This design was run with modified .lib files in place of the original ASAP7 PDK's. Gate delays, capacitances and power were changed (see the excerpt below), so these are not the results of the original ASAP7. The PDK's .lef, .gds and wire RC files are unchanged.

**config.mk**
```make
export PLATFORM = asap7
export DESIGN_NAME = count_sequence_checker_sat_counter
export DESIGN_NICKNAME = d
export VERILOG_FILES = /design/src/rtl/count_sequence_checker_sat_counter.sv
export SDC_FILE = /design/constraint.sdc
export NUM_CORES = 1
export LEC_CHECK = 0
export BC_NLDM_LIB_FILES = /design/modified/asap7sc7p5t_AO_RVT_FF_nldm_211120.lib /design/modified/asap7sc7p5t_INVBUF_RVT_FF_nldm_220122.lib /design/modified/asap7sc7p5t_OA_RVT_FF_nldm_211120.lib /design/modified/asap7sc7p5t_SIMPLE_RVT_FF_nldm_211120.lib /design/modified/asap7sc7p5t_SEQ_RVT_FF_nldm_220123.lib
export BUFFER_PORTS_ARGS = -buffer_cell BUFx4_ASAP7_75t_R
export CORE_AREA = 2 2 8 8.2
export CORNER = BC
export CTS_BUF_LIST = BUFx16f_ASAP7_75t_R
export DETAILED_ROUTE_END_ITERATION = 7
export DIE_AREA = 0 0 10 10.2
export PLACE_DENSITY = 0.75
export SLEW_MARGIN = 20
export SYNTH_ARGS = -nofsm -noshare
export SYNTH_HDL_FRONTEND = slang
export SYNTH_SLANG_ARGS = --single-unit
```
**constraint.sdc**
```tcl
# times in ps, capacitances in fF
create_clock -name clk_i -period 200 [get_ports clk_i]
set_input_delay 40 -clock clk_i [delete_from_list [all_inputs] [get_ports clk_i]]
set_output_delay 40 -clock clk_i [all_outputs]
set_load 10 [all_outputs]
```
**src/rtl/count_sequence_checker_sat_counter.sv**
```systemverilog
// Saturating up-counter with synchronous clear; an increment on the same
// cycle as a clear leaves the count at one.
module count_sequence_checker_sat_counter #(
    parameter int unsigned W = 16
) (
    input  logic         clk_i,
    input  logic         rst_i,
    input  logic         inc_i,
    input  logic         clr_i,
    output logic [W-1:0] count_o
);

    logic [W-1:0] count_q, count_d;

    always_comb begin
        count_d = count_q;
        if (inc_i) begin
            if (clr_i) begin
                count_d = W'(1);
            end else if (!(&count_q)) begin
                count_d = count_q + W'(1);
            end
        end else if (clr_i) begin
            count_d = '0;
        end
    end

    always_ff @(posedge clk_i or posedge rst_i) begin
        if (rst_i) begin
            count_q <= '0;
        end else begin
            count_q <= count_d;
        end
    end

    assign count_o = count_q;

endmodule

```
**asap7_excerpts/config.mk**
```make
# From asap7/config.mk (excerpt)
# A value set with ?= is a default, which the design's own settings replace.
export DONT_USE_CELLS          = *x1p*_ASAP7* *xp*_ASAP7*
export DONT_USE_CELLS          += SDF* ICG*
export PLACE_DENSITY ?= 0.60
export MIN_ROUTING_LAYER       ?= M2
export MIN_CLK_ROUTING_LAYER   ?= M4
export MAX_ROUTING_LAYER       ?= M7
```
**asap7_excerpts/tech.lef**
```lef
# From asap7/lef/asap7_tech_1x_201209.lef (excerpt)
LAYER M1
  TYPE ROUTING ;
  DIRECTION VERTICAL ;
  PITCH 0.036 ;
  WIDTH 0.018 ;
END M1
LAYER M2
  TYPE ROUTING ;
  DIRECTION HORIZONTAL ;
  WIDTH 0.018 ;
  PITCH 0.045 0.036 ;
END M2
LAYER M3
  TYPE ROUTING ;
  DIRECTION VERTICAL ;
  PITCH 0.036 ;
  WIDTH 0.018 ;
END M3
LAYER M4
  TYPE ROUTING ;
  DIRECTION HORIZONTAL ;
  PITCH 0.048 ;
  WIDTH 0.024 ;
END M4
LAYER M5
  TYPE ROUTING ;
  DIRECTION VERTICAL ;
  PITCH 0.048 ;
  WIDTH 0.024 ;
END M5
LAYER M6
  TYPE ROUTING ;
  DIRECTION HORIZONTAL ;
  PITCH 0.064 ;
  WIDTH 0.032 ;
END M6
LAYER M7
  TYPE ROUTING ;
  DIRECTION VERTICAL ;
  PITCH 0.064 ;
  WIDTH 0.032 ;
  TYPE ROUTING ;
  DIRECTION VERTICAL ;
END M7
# From asap7/lef/asap7sc7p5t_28_R_1x_220121a.lef (excerpt)
SITE asap7sc7p5t
  CLASS CORE ;
  SIZE 0.054 BY 0.270 ;
END asap7sc7p5t
```
**asap7_excerpts/setRC.tcl**
```tcl
# From asap7/setRC.tcl (excerpt)
# kohm/um and fF/um, for estimates until the routed wires are extracted.
set_layer_rc -layer M2 -resistance 4.62311E-02 -capacitance 1.84542E-01
set_layer_rc -layer M3 -resistance 3.63251E-02 -capacitance 1.53955E-01
set_layer_rc -layer M4 -resistance 2.03083E-02 -capacitance 1.89434E-01
set_layer_rc -layer M5 -resistance 1.93005E-02 -capacitance 1.71593E-01
set_layer_rc -layer M6 -resistance 1.18619E-02 -capacitance 1.76146E-01
set_layer_rc -layer M7 -resistance 1.25311E-02 -capacitance 1.47030E-01
set_wire_rc -signal -resistance 3.23151E-02 -capacitance 1.73323E-01
set_wire_rc -clock -resistance 5.13971E-02 -capacitance 1.44549E-01
```
**asap7_excerpts/modified/cells.lib**
```liberty
/* modified .lib: these are not the original PDK's values */
/* Excerpt of the modified library that the flow read. It holds, for a selection of cell families,
   the type with the most instances after synthesis (run 1). It also covers part of the worst setup
   path after synthesis (run 1). Some of that path's arcs have their delay table, with only the
   index points near the path's slews and loads. Where several tables fit an arc's edges, the
   slowest sets its delay; tables that set no delay on this path are left out. The other tables are
   samples, cut to their first index points. Units and nominal conditions, the same in each file,
   are given once. Everything else is left out. */
/* /design/modified/asap7sc7p5t_AO_RVT_FF_nldm_211120.lib (modified) */
library (asap7sc7p5t_AO_RVT_FF_nldm_211120) {
  delay_model : table_lookup;
  capacitive_load_unit (1,ff);
  leakage_power_unit : "1pW";
  time_unit : "1ps";
  voltage_unit : "1V";
  input_threshold_pct_fall : 50;
  input_threshold_pct_rise : 50;
  nom_voltage : 0.77;
  output_threshold_pct_fall : 50;
  output_threshold_pct_rise : 50;
  slew_lower_threshold_pct_fall : 10;
  slew_lower_threshold_pct_rise : 10;
  slew_upper_threshold_pct_fall : 90;
  slew_upper_threshold_pct_rise : 90;
  lu_table_template (delay_template_7x7_x1) {
    variable_1 : input_net_transition;
    variable_2 : total_output_net_capacitance;
  }
  cell (AO21x1_ASAP7_75t_R) {
    area : 0.08748;
    leakage_power () {
      value : 50.0292;
    }
    pin (Y) {
      direction : output;
      function : "(A1 * A2) + (B)";
      timing () {
        related_pin : "A1";
        timing_sense : positive_unate;
        timing_type : combinational;
        cell_rise (delay_template_7x7_x1) {
          index_1 ("5, 10, 20");
          index_2 ("0.72, 1.44, 2.88");
          values ( \
            "12.5516, 14.8671, 19.0145", \
            "13.4453, 15.7646, 19.9065", \
            "14.925, 17.2868, 21.4727" \
          );
        }
      }
    }
    pin (A1) {
      direction : input;
      capacitance : 0.675809;
    }
    pin (A2) {
      direction : input;
      capacitance : 0.691249;
    }
    pin (B) {
      direction : input;
      capacitance : 0.691565;
    }
  }
}
/* /design/modified/asap7sc7p5t_INVBUF_RVT_FF_nldm_220122.lib (modified) */
library (asap7sc7p5t_INVBUF_RVT_FF_nldm_211120) {
  lu_table_template (delay_template_7x7_x1) {
    variable_1 : input_net_transition;
    variable_2 : total_output_net_capacitance;
  }
  power_lut_template (power_template_7x7_x1) {
    variable_1 : input_transition_time;
    variable_2 : total_output_net_capacitance;
  }
  cell (BUFx2_ASAP7_75t_R) {
    area : 0.0729;
    leakage_power () {
      value : 35.6612;
    }
    pin (Y) {
      direction : output;
      function : "A";
    }
    pin (A) {
      direction : input;
      capacitance : 0.525108;
    }
  }
  cell (BUFx3_ASAP7_75t_R) {
    area : 0.08748;
    pin (Y) {
      direction : output;
      function : "A";
      timing () {
        related_pin : "A";
        timing_sense : positive_unate;
        timing_type : combinational;
        cell_fall (delay_template_7x7_x1) {
          index_1 ("20, 40");
          index_2 ("2.88, 5.76, 11.52");
          values ( \
            "16.6332, 19.0764, 23.4076", \
            "20.8742, 23.4257, 27.8421" \
          );
        }
      }
    }
    pin (A) {
      direction : input;
      capacitance : 0.631097;
    }
  }
  cell (INVx1_ASAP7_75t_R) {
    area : 0.04374;
    leakage_power () {
      value : 19.8959;
    }
    pin (Y) {
      direction : output;
      function : "!A";
      timing () {
        related_pin : "A";
        timing_sense : negative_unate;
        timing_type : combinational;
        cell_rise (delay_template_7x7_x1) {
          index_1 ("5, 10");
          index_2 ("0.72, 1.44, 2.88");
          values ( \
            "7.46469, 10.303, 15.861", \
            "9.58895, 12.72, 18.2529" \
          );
        }
      }
      internal_power () {
        related_pin : "A";
        rise_power (power_template_7x7_x1) {
          index_1 ("5, 10, 20");
          index_2 ("0.72, 1.44, 2.88");
          values ( \
            "0.157675, 0.162391, 0.16626", \
            "0.151814, 0.154652, 0.157525", \
            "0.153861, 0.15497, 0.155896" \
          );
        }
      }
    }
    pin (A) {
      direction : input;
      capacitance : 0.683716;
    }
  }
}
/* /design/modified/asap7sc7p5t_OA_RVT_FF_nldm_211120.lib (modified) */
library (asap7sc7p5t_OA_RVT_FF_nldm_211120) {
  lu_table_template (delay_template_7x7_x1) {
    variable_1 : input_net_transition;
    variable_2 : total_output_net_capacitance;
  }
  power_lut_template (power_template_7x7_x1) {
    variable_1 : input_transition_time;
    variable_2 : total_output_net_capacitance;
  }
  cell (OA211x2_ASAP7_75t_R) {
    area : 0.11664;
    leakage_power () {
      value : 38.4545;
    }
    pin (Y) {
      direction : output;
      function : "(A1 * B * C) + (A2 * B * C)";
      internal_power () {
        related_pin : "C";
        when : "(!A1 * A2 * B)";
        rise_power (power_template_7x7_x1) {
          index_1 ("5, 10");
          index_2 ("1.44, 2.88");
          values ( \
            "0.164472, 0.168772", \
            "0.162947, 0.167101" \
          );
        }
      }
    }
    pin (A1) {
      direction : input;
      capacitance : 0.676458;
    }
    pin (A2) {
      direction : input;
      capacitance : 0.713024;
    }
    pin (B) {
      direction : input;
      capacitance : 0.546271;
    }
    pin (C) {
      direction : input;
      capacitance : 0.559076;
    }
  }
  cell (OAI22x1_ASAP7_75t_R) {
    area : 0.1458;
    pin (Y) {
      direction : output;
      function : "(!A1 * !A2) + (!B1 * !B2)";
      timing () {
        related_pin : "A1";
        timing_sense : negative_unate;
        timing_type : combinational;
        when : "(!A2 * B1 * !B2)";
        cell_rise (delay_template_7x7_x1) {
          index_1 ("10, 20");
          index_2 ("0.72, 1.44, 2.88");
          values ( \
            "9.53083, 11.7433, 16.0747", \
            "11.3259, 13.9412, 18.6193" \
          );
        }
      }
    }
    pin (A1) {
      direction : input;
      capacitance : 1.49705;
    }
    pin (A2) {
      direction : input;
      capacitance : 1.66899;
    }
    pin (B1) {
      direction : input;
      capacitance : 1.38049;
    }
    pin (B2) {
      direction : input;
      capacitance : 1.56157;
    }
  }
}
/* /design/modified/asap7sc7p5t_SIMPLE_RVT_FF_nldm_211120.lib (modified) */
library (asap7sc7p5t_SIMPLE_RVT_FF_nldm_250407) {
  lu_table_template (delay_template_7x7) {
    variable_1 : input_net_transition;
    variable_2 : total_output_net_capacitance;
  }
  cell (AND4x1_ASAP7_75t_R) {
    area : 0.10206;
    cell_leakage_power : 29.2075;
    leakage_power () {
      value : 29.2075;
    }
    pin (Y) {
      direction : output;
      function : "(A * B * C * D)";
      timing () {
        related_pin : "A";
        timing_sense : positive_unate;
        timing_type : combinational;
        cell_rise (delay_template_7x7) {
          index_1 ("5, 10");
          index_2 ("0.72, 1.44, 2.88");
          values ( \
            "16.1792, 18.6317, 22.7486", \
            "17.1631, 19.6145, 23.7211" \
          );
        }
      }
    }
    pin (A) {
      direction : input;
      capacitance : 0.716773;
    }
    pin (B) {
      direction : input;
      capacitance : 0.669106;
    }
    pin (C) {
      direction : input;
      capacitance : 0.667201;
    }
    pin (D) {
      direction : input;
      capacitance : 0.686761;
    }
  }
  cell (NAND2x1_ASAP7_75t_R) {
    area : 0.08748;
    cell_leakage_power : 30.6696;
    leakage_power () {
      value : 30.6696;
    }
    pin (Y) {
      direction : output;
      function : "(!A) + (!B)";
      timing () {
        related_pin : "A";
        timing_sense : negative_unate;
        timing_type : combinational;
        cell_rise (delay_template_7x7) {
          index_1 ("5, 10");
          index_2 ("0.72, 1.44, 2.88");
          values ( \
            "6.5917, 8.29362, 11.6019", \
            "7.98488, 9.69697, 13.0278" \
          );
        }
      }
    }
    pin (A) {
      direction : input;
      capacitance : 1.13293;
    }
    pin (B) {
      direction : input;
      capacitance : 1.13458;
    }
  }
  cell (NOR2x1_ASAP7_75t_R) {
    area : 0.08748;
    cell_leakage_power : 17.8904;
    leakage_power () {
      value : 17.8904;
    }
    pin (Y) {
      direction : output;
      function : "(!A * !B)";
      timing () {
        related_pin : "A";
        timing_sense : negative_unate;
        timing_type : combinational;
        cell_rise (delay_template_7x7) {
          index_1 ("5, 10");
          index_2 ("0.72, 1.44, 2.88");
          values ( \
            "10.0907, 12.9001, 18.395", \
            "11.9032, 14.8023, 20.3247" \
          );
        }
      }
    }
    pin (A) {
      direction : input;
      capacitance : 1.14391;
    }
    pin (B) {
      direction : input;
      capacitance : 1.1594;
    }
  }
  cell (OR3x1_ASAP7_75t_R) {
    area : 0.08748;
    cell_leakage_power : 34.9472;
    leakage_power () {
      value : 34.9472;
    }
    pin (Y) {
      direction : output;
      function : "(A) + (B) + (C)";
    }
    pin (A) {
      direction : input;
      capacitance : 0.882488;
    }
    pin (B) {
      direction : input;
      capacitance : 0.827802;
    }
    pin (C) {
      direction : input;
      capacitance : 0.872462;
    }
  }
  cell (OR4x1_ASAP7_75t_R) {
    area : 0.10206;
    pin (Y) {
      direction : output;
      function : "(A) + (B) + (C) + (D)";
      timing () {
        related_pin : "B";
        timing_sense : positive_unate;
        timing_type : combinational;
        cell_fall (delay_template_7x7) {
          index_1 ("20, 40");
          index_2 ("0.72, 1.44, 2.88");
          values ( \
            "37.8249, 41.8692, 48.5008", \
            "43.2533, 47.455, 54.1869" \
          );
        }
      }
      timing () {
        related_pin : "C";
        timing_sense : positive_unate;
        timing_type : combinational;
        cell_fall (delay_template_7x7) {
          index_1 ("10, 20");
          index_2 ("1.44, 2.88, 5.76");
          values ( \
            "40.5706, 47.2113, 58.3816", \
            "43.057, 49.6981, 60.8724" \
          );
        }
      }
    }
    pin (A) {
      direction : input;
      capacitance : 0.886856;
    }
    pin (B) {
      direction : input;
      capacitance : 0.828421;
    }
    pin (C) {
      direction : input;
      capacitance : 0.826651;
    }
    pin (D) {
      direction : input;
      capacitance : 0.851098;
    }
  }
  cell (TIEHIx1_ASAP7_75t_R) {
    area : 0.04374;
    cell_leakage_power : 0.501611;
    leakage_power () {
      value : 0.501611;
    }
    pin (H) {
      direction : output;
      function : "1";
    }
  }
}
/* /design/modified/asap7sc7p5t_SEQ_RVT_FF_nldm_220123.lib (modified) */
library (asap7sc7p5t_SEQ_RVT_FF_nldm_220123) {
  lu_table_template (delay_template_7x7) {
    variable_1 : input_net_transition;
    variable_2 : total_output_net_capacitance;
  }
  power_lut_template (passive_power_template_7x1) {
    variable_1 : input_transition_time;
  }
  cell (DFFASRHQNx1_ASAP7_75t_R) {
    area : 0.37908;
    leakage_power () {
      value : 139.19;
    }
    pin (QN) {
      direction : output;
      function : "IQN";
      timing () {
        related_pin : "CLK";
        timing_sense : non_unate;
        timing_type : rising_edge;
        cell_fall (delay_template_7x7) {
          index_1 ("5, 10");
          index_2 ("1.44, 2.88, 5.76");
          values ( \
            "44.4848, 51.4323, 62.0289", \
            "46.1757, 53.124, 63.7174" \
          );
        }
      }
    }
    pin (CLK) {
      direction : input;
      capacitance : 0.56353;
      internal_power () {
        when : "(!D * !RESETN * !SETN * !QN)";
        rise_power (passive_power_template_7x1) {
          index_1 ("5, 10");
          values ( \
            "0.32781, 0.323067" \
          );
        }
      }
    }
    pin (D) {
      direction : input;
      capacitance : 0.69824;
    }
    pin (RESETN) {
      direction : input;
      capacitance : 0.899258;
    }
    pin (SETN) {
      direction : input;
      capacitance : 1.3042;
    }
    ff (IQN,IQNN) {
      clear : "!SETN";
      clocked_on : "CLK";
      next_state : "!D";
      preset : "!RESETN";
    }
  }
}
```
# results with the modified .lib
# --- The excerpt's cells in the synthesized netlist (run 1) ---
synth_cell_usage:
  columns: ["cell_type", "n", "total_area_um2"]
  rows:
  - ["INVx1", 21, 0.919]
  - ["DFFASRHQNx1", 16, 6.065]
  - ["NOR2x1", 9, 0.787]
  - ["OA211x2", 8, 0.933]
  - ["AND4x1", 8, 0.816]
  - ["OR3x1", 8, 0.700]
  - ["BUFx2", 8, 0.583]
  - ["OR4x1", 7, 0.714]
  - ["OAI22x1", 6, 0.875]
  - ["BUFx3", 5, 0.437]
  - ["AO21x1", 4, 0.350]
  - ["NAND2x1", 3, 0.262]
  - ["TIEHIx1", 1, 0.044]
  - ["types not in the excerpt (13)", 37, 4.170]
  - ["all cells", 141, 17.656]

# --- Slew, load and delay along the worst setup path after synthesis (run 1) ---
# Ideal clock, no wire load.
synth_launch:
  kind: "register -> register"
  launch_clock_arrival_ps: 0.0
synth_path_arcs:
  columns: ["cell_type", "arc", "edge_in_out", "input_slew_ps", "fanout", "output_load_fF", "cell_delay_ps"]
  rows:
  - ["DFFASRHQNx1", "CLK to QN", "rise to fall", 0.0, 5, 4.15, 54.4]
  - ["OR4x1", "B to Y", "fall to fall", 36.1, 1, 0.83, 42.8]
  - ["OR4x1", "C to Y", "fall to fall", 15.5, 3, 2.67, 47.6]
  - ["BUFx3", "A to Y", "fall to fall", 28.0, 10, 10.48, 24.4]
  - ["OA211x2", "A1 to Y", "fall to fall", 18.6, 1, 1.50, 28.4]
  - ["OAI22x1", "A1 to Y", "fall to rise", 12.8, 1, 0.70, 10.0]
synth_capture:
  t_arrival_ps: 207.6
  required_time_ps: 181.2
  setup_slack_ps: -26.4

# results with the modified .lib
==> flow_summary.toml, run 1 <==
[synthesis]
yosys_warnings = 1
syn_inst = 141
syn_area_sq_um = 17.7
syn_avg_cell_area_sq_um = 0.125
synthDistinctLibCells = 26
yosysSeqAreaShare_pct = 34.4
synth_seq_cells = 16

[floorplan]
start_util_pct = 50.0
die_area_sq_um = 102
die_y_microns = 10.2
die_x_microns = 10
ios = 20
num_rows = 22
core_area_sq_um = 35.3

[detailed_routing]
routed_wl_microns = 383
wl_per_cell_microns = 1.64
vias = 1446
drt_iter0_drc = 50
drtAntennaViolNets = 0
via_per_inst = 6.18
drc = 0
dr.pass1.iters = 2

[setup_path]
crit_type = "flop to flop"
end_kind = "flop"
startpoint_type = "flop"
regToRegEndpoint = "count_o[3]"
worstPathMaxFanout = 12
reg2reg_depth = 5
r2r_slack_ps = -21
cp_data_required_time_ps = 209
arrival_ps = 230
r2r_start = "count_o[10]"

[grt]
grt_max_degree = 17
grt_pass1_wl_microns = 636
overflow = 0
grt_pass1_vias = 1377
grt_util_all_layers_pct = 4.79

[sta]
hold_violations = 0
relSlewSlack_pct = 82.8
fin_tns_setup_ps = -239
worst_pin_slew_ps = 55.2
fin_worst_skew_ps = 1.54
rsz0062_at_grt = "true"
fin_crit_sh_pct = 110
fmax_ghz = 4.53
timing.final.ws_setup_ps = -20.7
setup_viol = 16
min_period_ps = 221
whs_ps = 35.6
drv_slew = 0

[run_status]
violations = "setup timing"
status = "complete, but fails checks"

[pwr]
seqPwrFrac_pct = 23.1
ir_drop_mv = 5.23
p_comb_share_pct = 14.2
netSwitchingPower_mw = 0.0862
clock_power_share_pct = 62.7
power_leakage_nw = 6.74
swShare_pct = 28.0
p_per_area_nw_per_um2 = 13100
p_int_mw = 0.222

[min_path]
hold_path_class = "primary input to asynchronous set/reset pin"

[clock_network]
h-tree-depth = 1
clock_latency_ps = 25
cts.clk_slew.worst_paths_ps = 8
cts_root_buffer = "BUFx16f"
numClockSinks = 16
hold_buffers = 0
cts_tree = "built"
clockBufferDepth = 2
cts_buffers = 3

[job]
max_cap_viol_count = 0

[place]
dp_hpwl_microns = 301
place_congestion = 0.482
io_buffers = 19
dp.cells = 228
dpl_cell_area_sq_um = 22.4

[final_layout]
largest_register_ffs = 16
drive_gt1_share_pct = 37.4
n_antenna_cell = 0
final_core_util_pct = 66.8
num-nets-final = 195
design_area_sq_um = 23.6
area_growth_pct = 33.5
finalNonFillerCells = 234
n_fill_cell = 198
-- cells in the mapped netlist --
master,instances,area [sq um]
AND2x2,2,0.175
AND3x1,4,0.350
AND4x1,8,0.816
AND5x1,3,0.350
AO21x1,4,0.350
AO32x1,2,0.233
AOI211x1,1,0.175
AOI21x1,1,0.117
BUFx2,8,0.583
BUFx3,5,0.437
BUFx4f,1,0.117
BUFx6f,2,0.292
DFFASRHQNx1,16,6.07
INVx1,21,0.919
NAND2x1,3,0.262
NOR2x1,9,0.787
NOR3x1,4,0.642
OA211x2,8,0.933
OA21x2,4,0.408
OAI21x1,5,0.583
OAI22x1,6,0.875
OR2x2,7,0.612
OR3x1,8,0.700
OR4x1,7,0.714
OR5x1,1,0.117
TIEHIx1,1,0.0437
-- power groups by stage --
stage	clock network [mW]	registers (mW)	logic (mW)
after floorplan	0	0.0717	0.0349
after global placement	0	0.0722	0.0434
after detailed placement	0	0.0723	0.0439
after CTS	0.193	0.0713	0.0439
after global routing	0.197	0.0713	0.0457
final	0.193	0.0713	0.0438
-- logic make-up (layout without fill, tap and decap cells) --
logic type	count (synthesis)	count (layout)	share of synthesized area (%)
AO/OA/AOI/OAI	31	31	20.8
buffers and inverters	37	71	13.3
flip-flops	16	16	34.4
other	1	16	0.248
AND/OR/NAND/NOR	56	56	31.3
-- worst max path at each step --
stage                start    endpoint  slack (ps)
6_report       count_o[10]  count_o[3]         -21
5_1_grt        count_o[10]  count_o[3]         -25
4_1_cts        count_o[11]  count_o[3]         -19
3_5_place_dp   count_o[10]  count_o[3]         -14
3_3_place_gp   count_o[11]  count_o[3]         -13
2_1_floorplan   count_o[9]  count_o[3]         -25
-- routing by layer --
| metal | global-route usage, % | vias to the layer above | routed length, microns |
|---|---|---|---|
| M3 | 10.2 | 73 | 199 |
| M4 | 1.39 | 11 | 30 |
| M2 | 10.3 | 788 | 145 |
| M1 | - | 574 | - |
| M5 | 1.18 | 0 | 8 |
| M7 | 0 | - | 0 |
| M6 | 0 | 0 | 0 |
-- cell usage in the layout, fill, tap and decap left out, types with 3 or more instances in the layout --
| cell type | count |
|---|---|
| OA211x2 | 8 |
| NOR2x1 | 9 |
| BUFx3 | 25 |
| AO21x1 | 4 |
| OR4x1 | 7 |
| BUFx4 | 19 |
| OA21x2 | 4 |
| OR3x1 | 8 |
| AND4x1 | 8 |
| AND3x1 | 4 |
| NOR3x1 | 4 |
| INVx1 | 21 |
| OAI22x1 | 6 |
| TIEHIx1 | 16 |
| DFFASRHQNx1 | 16 |
| BUFx16f | 3 |
| OAI21x1 | 5 |
| AND5x1 | 3 |
| NAND2x1 | 3 |
| OR2x2 | 7 |
-- stage by stage --
step / setup WS [ps] / power (mW)
after global routing: -25.1 / 0.314
after CTS: -18.8 / 0.308
after global placement: -12.7 / 0.116
after floorplan: -25.5 / 0.107
final: -20.7 / 0.308
after detailed placement: -14.0 / 0.116
-- worst max-delay path, cell delays in order (launching register included) --
cell,delay [ps]
DFFASRHQNx1,48
OR4x1,43
OR4x1,48
BUFx5,26
OA211x2,28
OAI22x1,10
-- area by class of cell --
class	instances	area, sq um	area share (%)
multi-input combinational	87	9.20	39.0
sequential	16	6.07	25.7
timing repair buffer	46	4.39	18.6
tap	44	1.28	5.44
clock buffer	3	0.962	4.08
inverter	21	0.919	3.90
tie	16	0.700	2.97
clock inverter	1	0.0583	0.247
-- what timing repair did --
action,CTS,global route
gates resized for setup,1,0
pin swaps,2,1
setup buffers,1,1
endpoints found under the setup margin,16,16
Note: power is estimated with default switching activity, not from simulation.
==> run 2: changes to the inputs <==
- CORE_AREA: 2 2 8 8.2 -> 2 2 8.1 8.3
- DIE_AREA: 0 0 10 10.2 -> 0 0 10.1 10.3
- PLACE_DENSITY: 0.75 -> 0.73
- SKIP_LAST_GASP: default -> 1
# results with the modified .lib
==> run 2 against run 1 <==
  * The flow still finishes with violations (setup timing)
  * Setup slack improved by 3.3 ps
  * Highest routed layer unchanged
  * Largest cell class unchanged
  * Utilization down 0.58 points
  * Clock-buffer cell count did not move
  * Final cell count is 0.85% higher
  * Hold slack better by 0.55 ps
  * Final area increased by 0.93%
  * Combinational power about the same
  * Clock power fell by 3%
  * Global-route usage increased by 0.068 points
==> flow_summary.toml, run 2 (synthesis results as in run 1) <==
[run_status]
status = "complete, but fails checks"
violations = "setup timing"

[sta]
drv_slew = 0
timing.final.ws_setup_ps = -17.4
fin_worst_skew_ps = 1.20
min_period_ps = 217
worst_pin_slew_ps = 51.6
fmax_ghz = 4.60
fin_tns_setup_ps = -197
whs_ps = 36.1
relSlewSlack_pct = 83.9
rsz0062_at_grt = "true"
fin_crit_sh_pct = 109
setup_viol = 16
hold_violations = 0

[final_layout]
final_core_util_pct = 66.2
num-nets-final = 198
area_growth_pct = 34.8
drive_gt1_share_pct = 38.0
finalNonFillerCells = 236
final_common_cell = "BUFx3"
n_antenna_cell = 0
largest_register_ffs = 16
layout_common_cells = "BUFx3, INVx1, BUFx4"

[min_path]
hold_path_class = "primary input to asynchronous set/reset pin"

[grt]
grt_max_degree = 17
overflow = 0
grt_pass1_wl_microns = 670
grt_util_all_layers_pct = 4.86
grt_pass1_vias = 1418

[detailed_routing]
via_per_inst = 6.40
dr.pass1.iters = 2
drt-m2-wl_microns = 135
routed_wl_microns = 404
drtAntennaViolNets = 0
vias = 1510
wl_per_cell_microns = 1.71
drt_iter0_drc = 13
wl_m4_microns = 38
drc = 0
wl_m3_microns = 224

[pwr]
p_per_area_nw_per_um2 = 12700
ir_drop_mv = 6.01
power_leakage_nw = 6.90

[job]
max_cap_viol_count = 0

[floorplan]
core_area_sq_um = 35.9
die_area_sq_um = 104
die_y_microns = 10.3
die_x_microns = 10.1
num_rows = 22
ios = 20
start_util_pct = 49.1

[setup_path]
r2r_start = "count_o[10]"
arrival_ps = 226
critPathMostFrequentCell = "OR4x1"
startpoint = "count_o[10]"
end_kind = "flop"
worstPathMaxFanout = 6
crit_type = "flop to flop"
critPathSlowestCell = "OR4x1"
startpoint_type = "flop"
cp_data_required_time_ps = 209
cpPeakStageDelay_ps = 49
cp_cell_sequence = "OR4x1, OR4x1, BUFx3, OR3x1, AOI21x1"

[place]
io_buffers = 19
dp.cells = 229
dp_hpwl_microns = 311
place_congestion = 0.518

[clock_network]
cts_root_buffer = "BUFx16f"
clockBufferDepth = 2
h-tree-depth = 1
clock_latency_ps = 25
numClockSinks = 16
cts_tree = "built"
cts.clk_slew.worst_paths_ps = 7
cts_buffers = 3
hold_buffers = 0
## run 2: changes by cell type in the layout (fill, tap and decap cells not counted), sizes merged
cell  delta
BUF      +3
INV      -1
## run 2: timing repair
| item | CTS | global route |
|---|---|---|
| setup endpoints to repair | 16 | 16 |
| endpoints found under the hold margin | 0 | 0 |
| setup buffers | 0 | 3 |
| pin swaps | 3 | 1 |
| gates resized for setup | 0 | 0 |
| cloned | 1 | 0 |
## run 2: per-layer routing
metal	part of all wire (%)	global-route usage (%)
M7	0	0
M6	0	0
M5	0.99	0.934
M4	9.4	1.78
M3	55	10.4
M2	33	10.2
## run 2: cell type report
type / instances / area, sq um
inverter: 21 / 0.919
tie: 16 / 0.700
sequential: 16 / 6.07
multi-input combinational: 87 / 9.20
fill: 208 / 12.1
timing repair buffer: 49 / 4.67
tap: 44 / 1.28
clock buffer: 3 / 0.962
## run 2: worst paths after layout
check                         endpoint  slack, ps  depth (start not counted)
min in group clk_i         count_o[14]         45                          3
max reg2reg                count_o[15]        -17                          5
min                         count_o[2]         36                          3
max                        count_o[15]        -17                          5
min reg2reg                count_o[15]         49                          1
max in group asynchronous   count_o[8]        152                          3
## run 2: through the flow
step / area (sq um) / power, mW / setup slack [ps]
floorplan: 18.3 / 0.107 / -25.5
global placement: 22.5 / 0.116 / -17.3
detailed placement: 22.5 / 0.116 / -19.0
CTS: 23.5 / 0.303 / -17.7
global route: 23.8 / 0.308 / -23.5
finish: 23.8 / 0.303 / -17.4
## run 2: critical path: cells and delay by family (launching register included)
family	cells	cell delay, ps
flip-flops	1	47
buffers and inverters	1	21
AO/OA/AOI/OAI	1	11
AND/OR/NAND/NOR	3	122
## run 2: report_power, final
part | switching (mW) | internal [mW]
sequential | 0.00119 | 0.0701
combinational | 0.0306 | 0.0135
clock | 0.0507 | 0.137
==> run 3: changes to the inputs <==
- PLACE_DENSITY: 0.73 -> 0.7
# results with the modified .lib
==> run 3 against run 2 <==
  * The flow still finishes with violations (setup timing)
  * Highest routed layer unchanged
  * Power is 1.8% higher
  * Critical path depth increased by 1
  * Final area fell by 0.18%
  * Register-to-register slack barely moved
  * Clock power increased by 3%
  * Sequential share of layout area barely moved
  * Critical endpoint unchanged
==> flow_summary.toml, run 3 (synthesis results as in run 1) <==
[grt]
grt_util_all_layers_pct = 4.70
grt_pass1_wl_microns = 648
grt_pass1_vias = 1394
grt_max_degree = 17
overflow = 0

[floorplan]
die_x_microns = 10.1
start_util_pct = 49.1
ios = 20
core_area_sq_um = 35.9
die_y_microns = 10.3
die_area_sq_um = 104
num_rows = 22

[sta]
drv_slew = 0
fin_crit_sh_pct = 108
whs_ps = 35.4
worst_pin_slew_ps = 55.0
fmax_ghz = 4.61
timing.final.ws_setup_ps = -16.8
relSlewSlack_pct = 82.8
hold_violations = 0
fin_tns_setup_ps = -200
rsz0062_at_grt = "true"
min_period_ps = 217
fin_worst_skew_ps = 1.44
setup_viol = 16

[place]
place_congestion = 0.495
dp_hpwl_microns = 307
io_buffers = 19
dpl_cell_area_sq_um = 22.4
pre_cts_ws_ps = -15.2
dp.cells = 228

[pwr]
ir_drop_mv = 5.65
power_leakage_nw = 6.90
p_total_mw = 0.308
p_per_area_nw_per_um2 = 13000

[final_layout]
area_growth_pct = 34.5
largest_register_ffs = 16
num-nets-final = 196
n_antenna_cell = 0
final_common_cell = "BUFx3"
drive_gt1_share_pct = 37.7
final_core_util_pct = 66.1
design_area_sq_um = 23.8
finalNonFillerCells = 235
layout_common_cells = "BUFx3, INVx1, BUFx4"

[min_path]
hold_path_class = "primary input to asynchronous set/reset pin"

[clock_network]
h-tree-depth = 1
numClockSinks = 16
cts_root_buffer = "BUFx16f"
cts.clk_slew.worst_paths_ps = 8
clockBufferDepth = 2
cts_tree = "built"
hold_buffers = 0
cts_buffers = 3
clock_latency_ps = 25

[detailed_routing]
wl_per_cell_microns = 1.66
drc = 0
dr.pass1.iters = 2
wl_m4_microns = 39
via_per_inst = 6.28
drt-m2-wl_microns = 129
drt_iter0_drc = 30
routed_wl_microns = 390
vias = 1475
drtAntennaViolNets = 0
routed.top_layer = "M5"
wl_m3_microns = 214

[setup_path]
arrival_ps = 226
cp_data_required_time_ps = 209
critPathSlowestCell = "DFFASRHQNx1"
worstPathMaxFanout = 5
cp_cell_sequence = "OR4x1, OR4x1, BUFx3, BUFx6f, OR3x1, AOI21x1"
startpoint_type = "flop"
crit_type = "flop to flop"
cpPeakStageDelay_ps = 47
critPathMostFrequentCell = "OR4x1"
end_kind = "flop"

[run_status]
violations = "setup timing"
status = "complete, but fails checks"

[job]
max_cap_viol_count = 0
## run 3: changes by cell type in the layout (fill, tap and decap cells not counted)
| cell | change |
|---|---|
| BUFx6f | +1 |
| BUFx2 | -1 |
| BUFx3 | -2 |
| INVx2 | +1 |
## run 3: routing by layer
layer  track usage [%]  vias to the layer above
M5                1.05                        0
M1                   -                      576
M3                10.5                       93
M4                1.54                       14
M2                9.38                      792
M6                   0                        0
M7                   0                        -
## run 3: worst paths after layout
path	cells past startpoint	startpoint	end	slack (ps)
min reg2reg	1	count_o[15]	count_o[15]	48
max	6	count_o[11]	count_o[15]	-17
max in group asynchronous	3	rst_i	count_o[10]	152
min	3	rst_i	count_o[1]	35
min in group clk_i	3	clr_i	count_o[14]	44
max reg2reg	6	count_o[11]	count_o[15]	-17
## run 3: cell type report
type                       count  area (sq um)
fill                         210          12.2
multi-input combinational     87          9.20
sequential                    16          6.07
timing repair buffer          47          4.56
tap                           44          1.28
clock buffer                   3         0.962
inverter                      21         0.919
tie                           16         0.700
clock inverter                 1        0.0583
## run 3: what timing repair did
item | 4_1_cts | 5_1_grt
cloned | 1 | 0
gates resized for setup | 3 | 0
endpoints found under the setup margin | 16 | 16
pin swaps | 4 | 0
setup buffers | 2 | 0
## run 3: worst max-delay path: cells and delay by family (launching register included)
kind,cells,cell delay [ps]
simple gates,3,113
flops,1,47
buf+inv,2,29
compound gates,1,10
## run 3: power breakdown
part,total (mW),switching [mW],internal [mW]
clock network,0.193,0.0548,0.139
logic,0.0438,0.0303,0.0135
registers,0.0713,0.00120,0.0701
total,0.308,0.0863,0.222
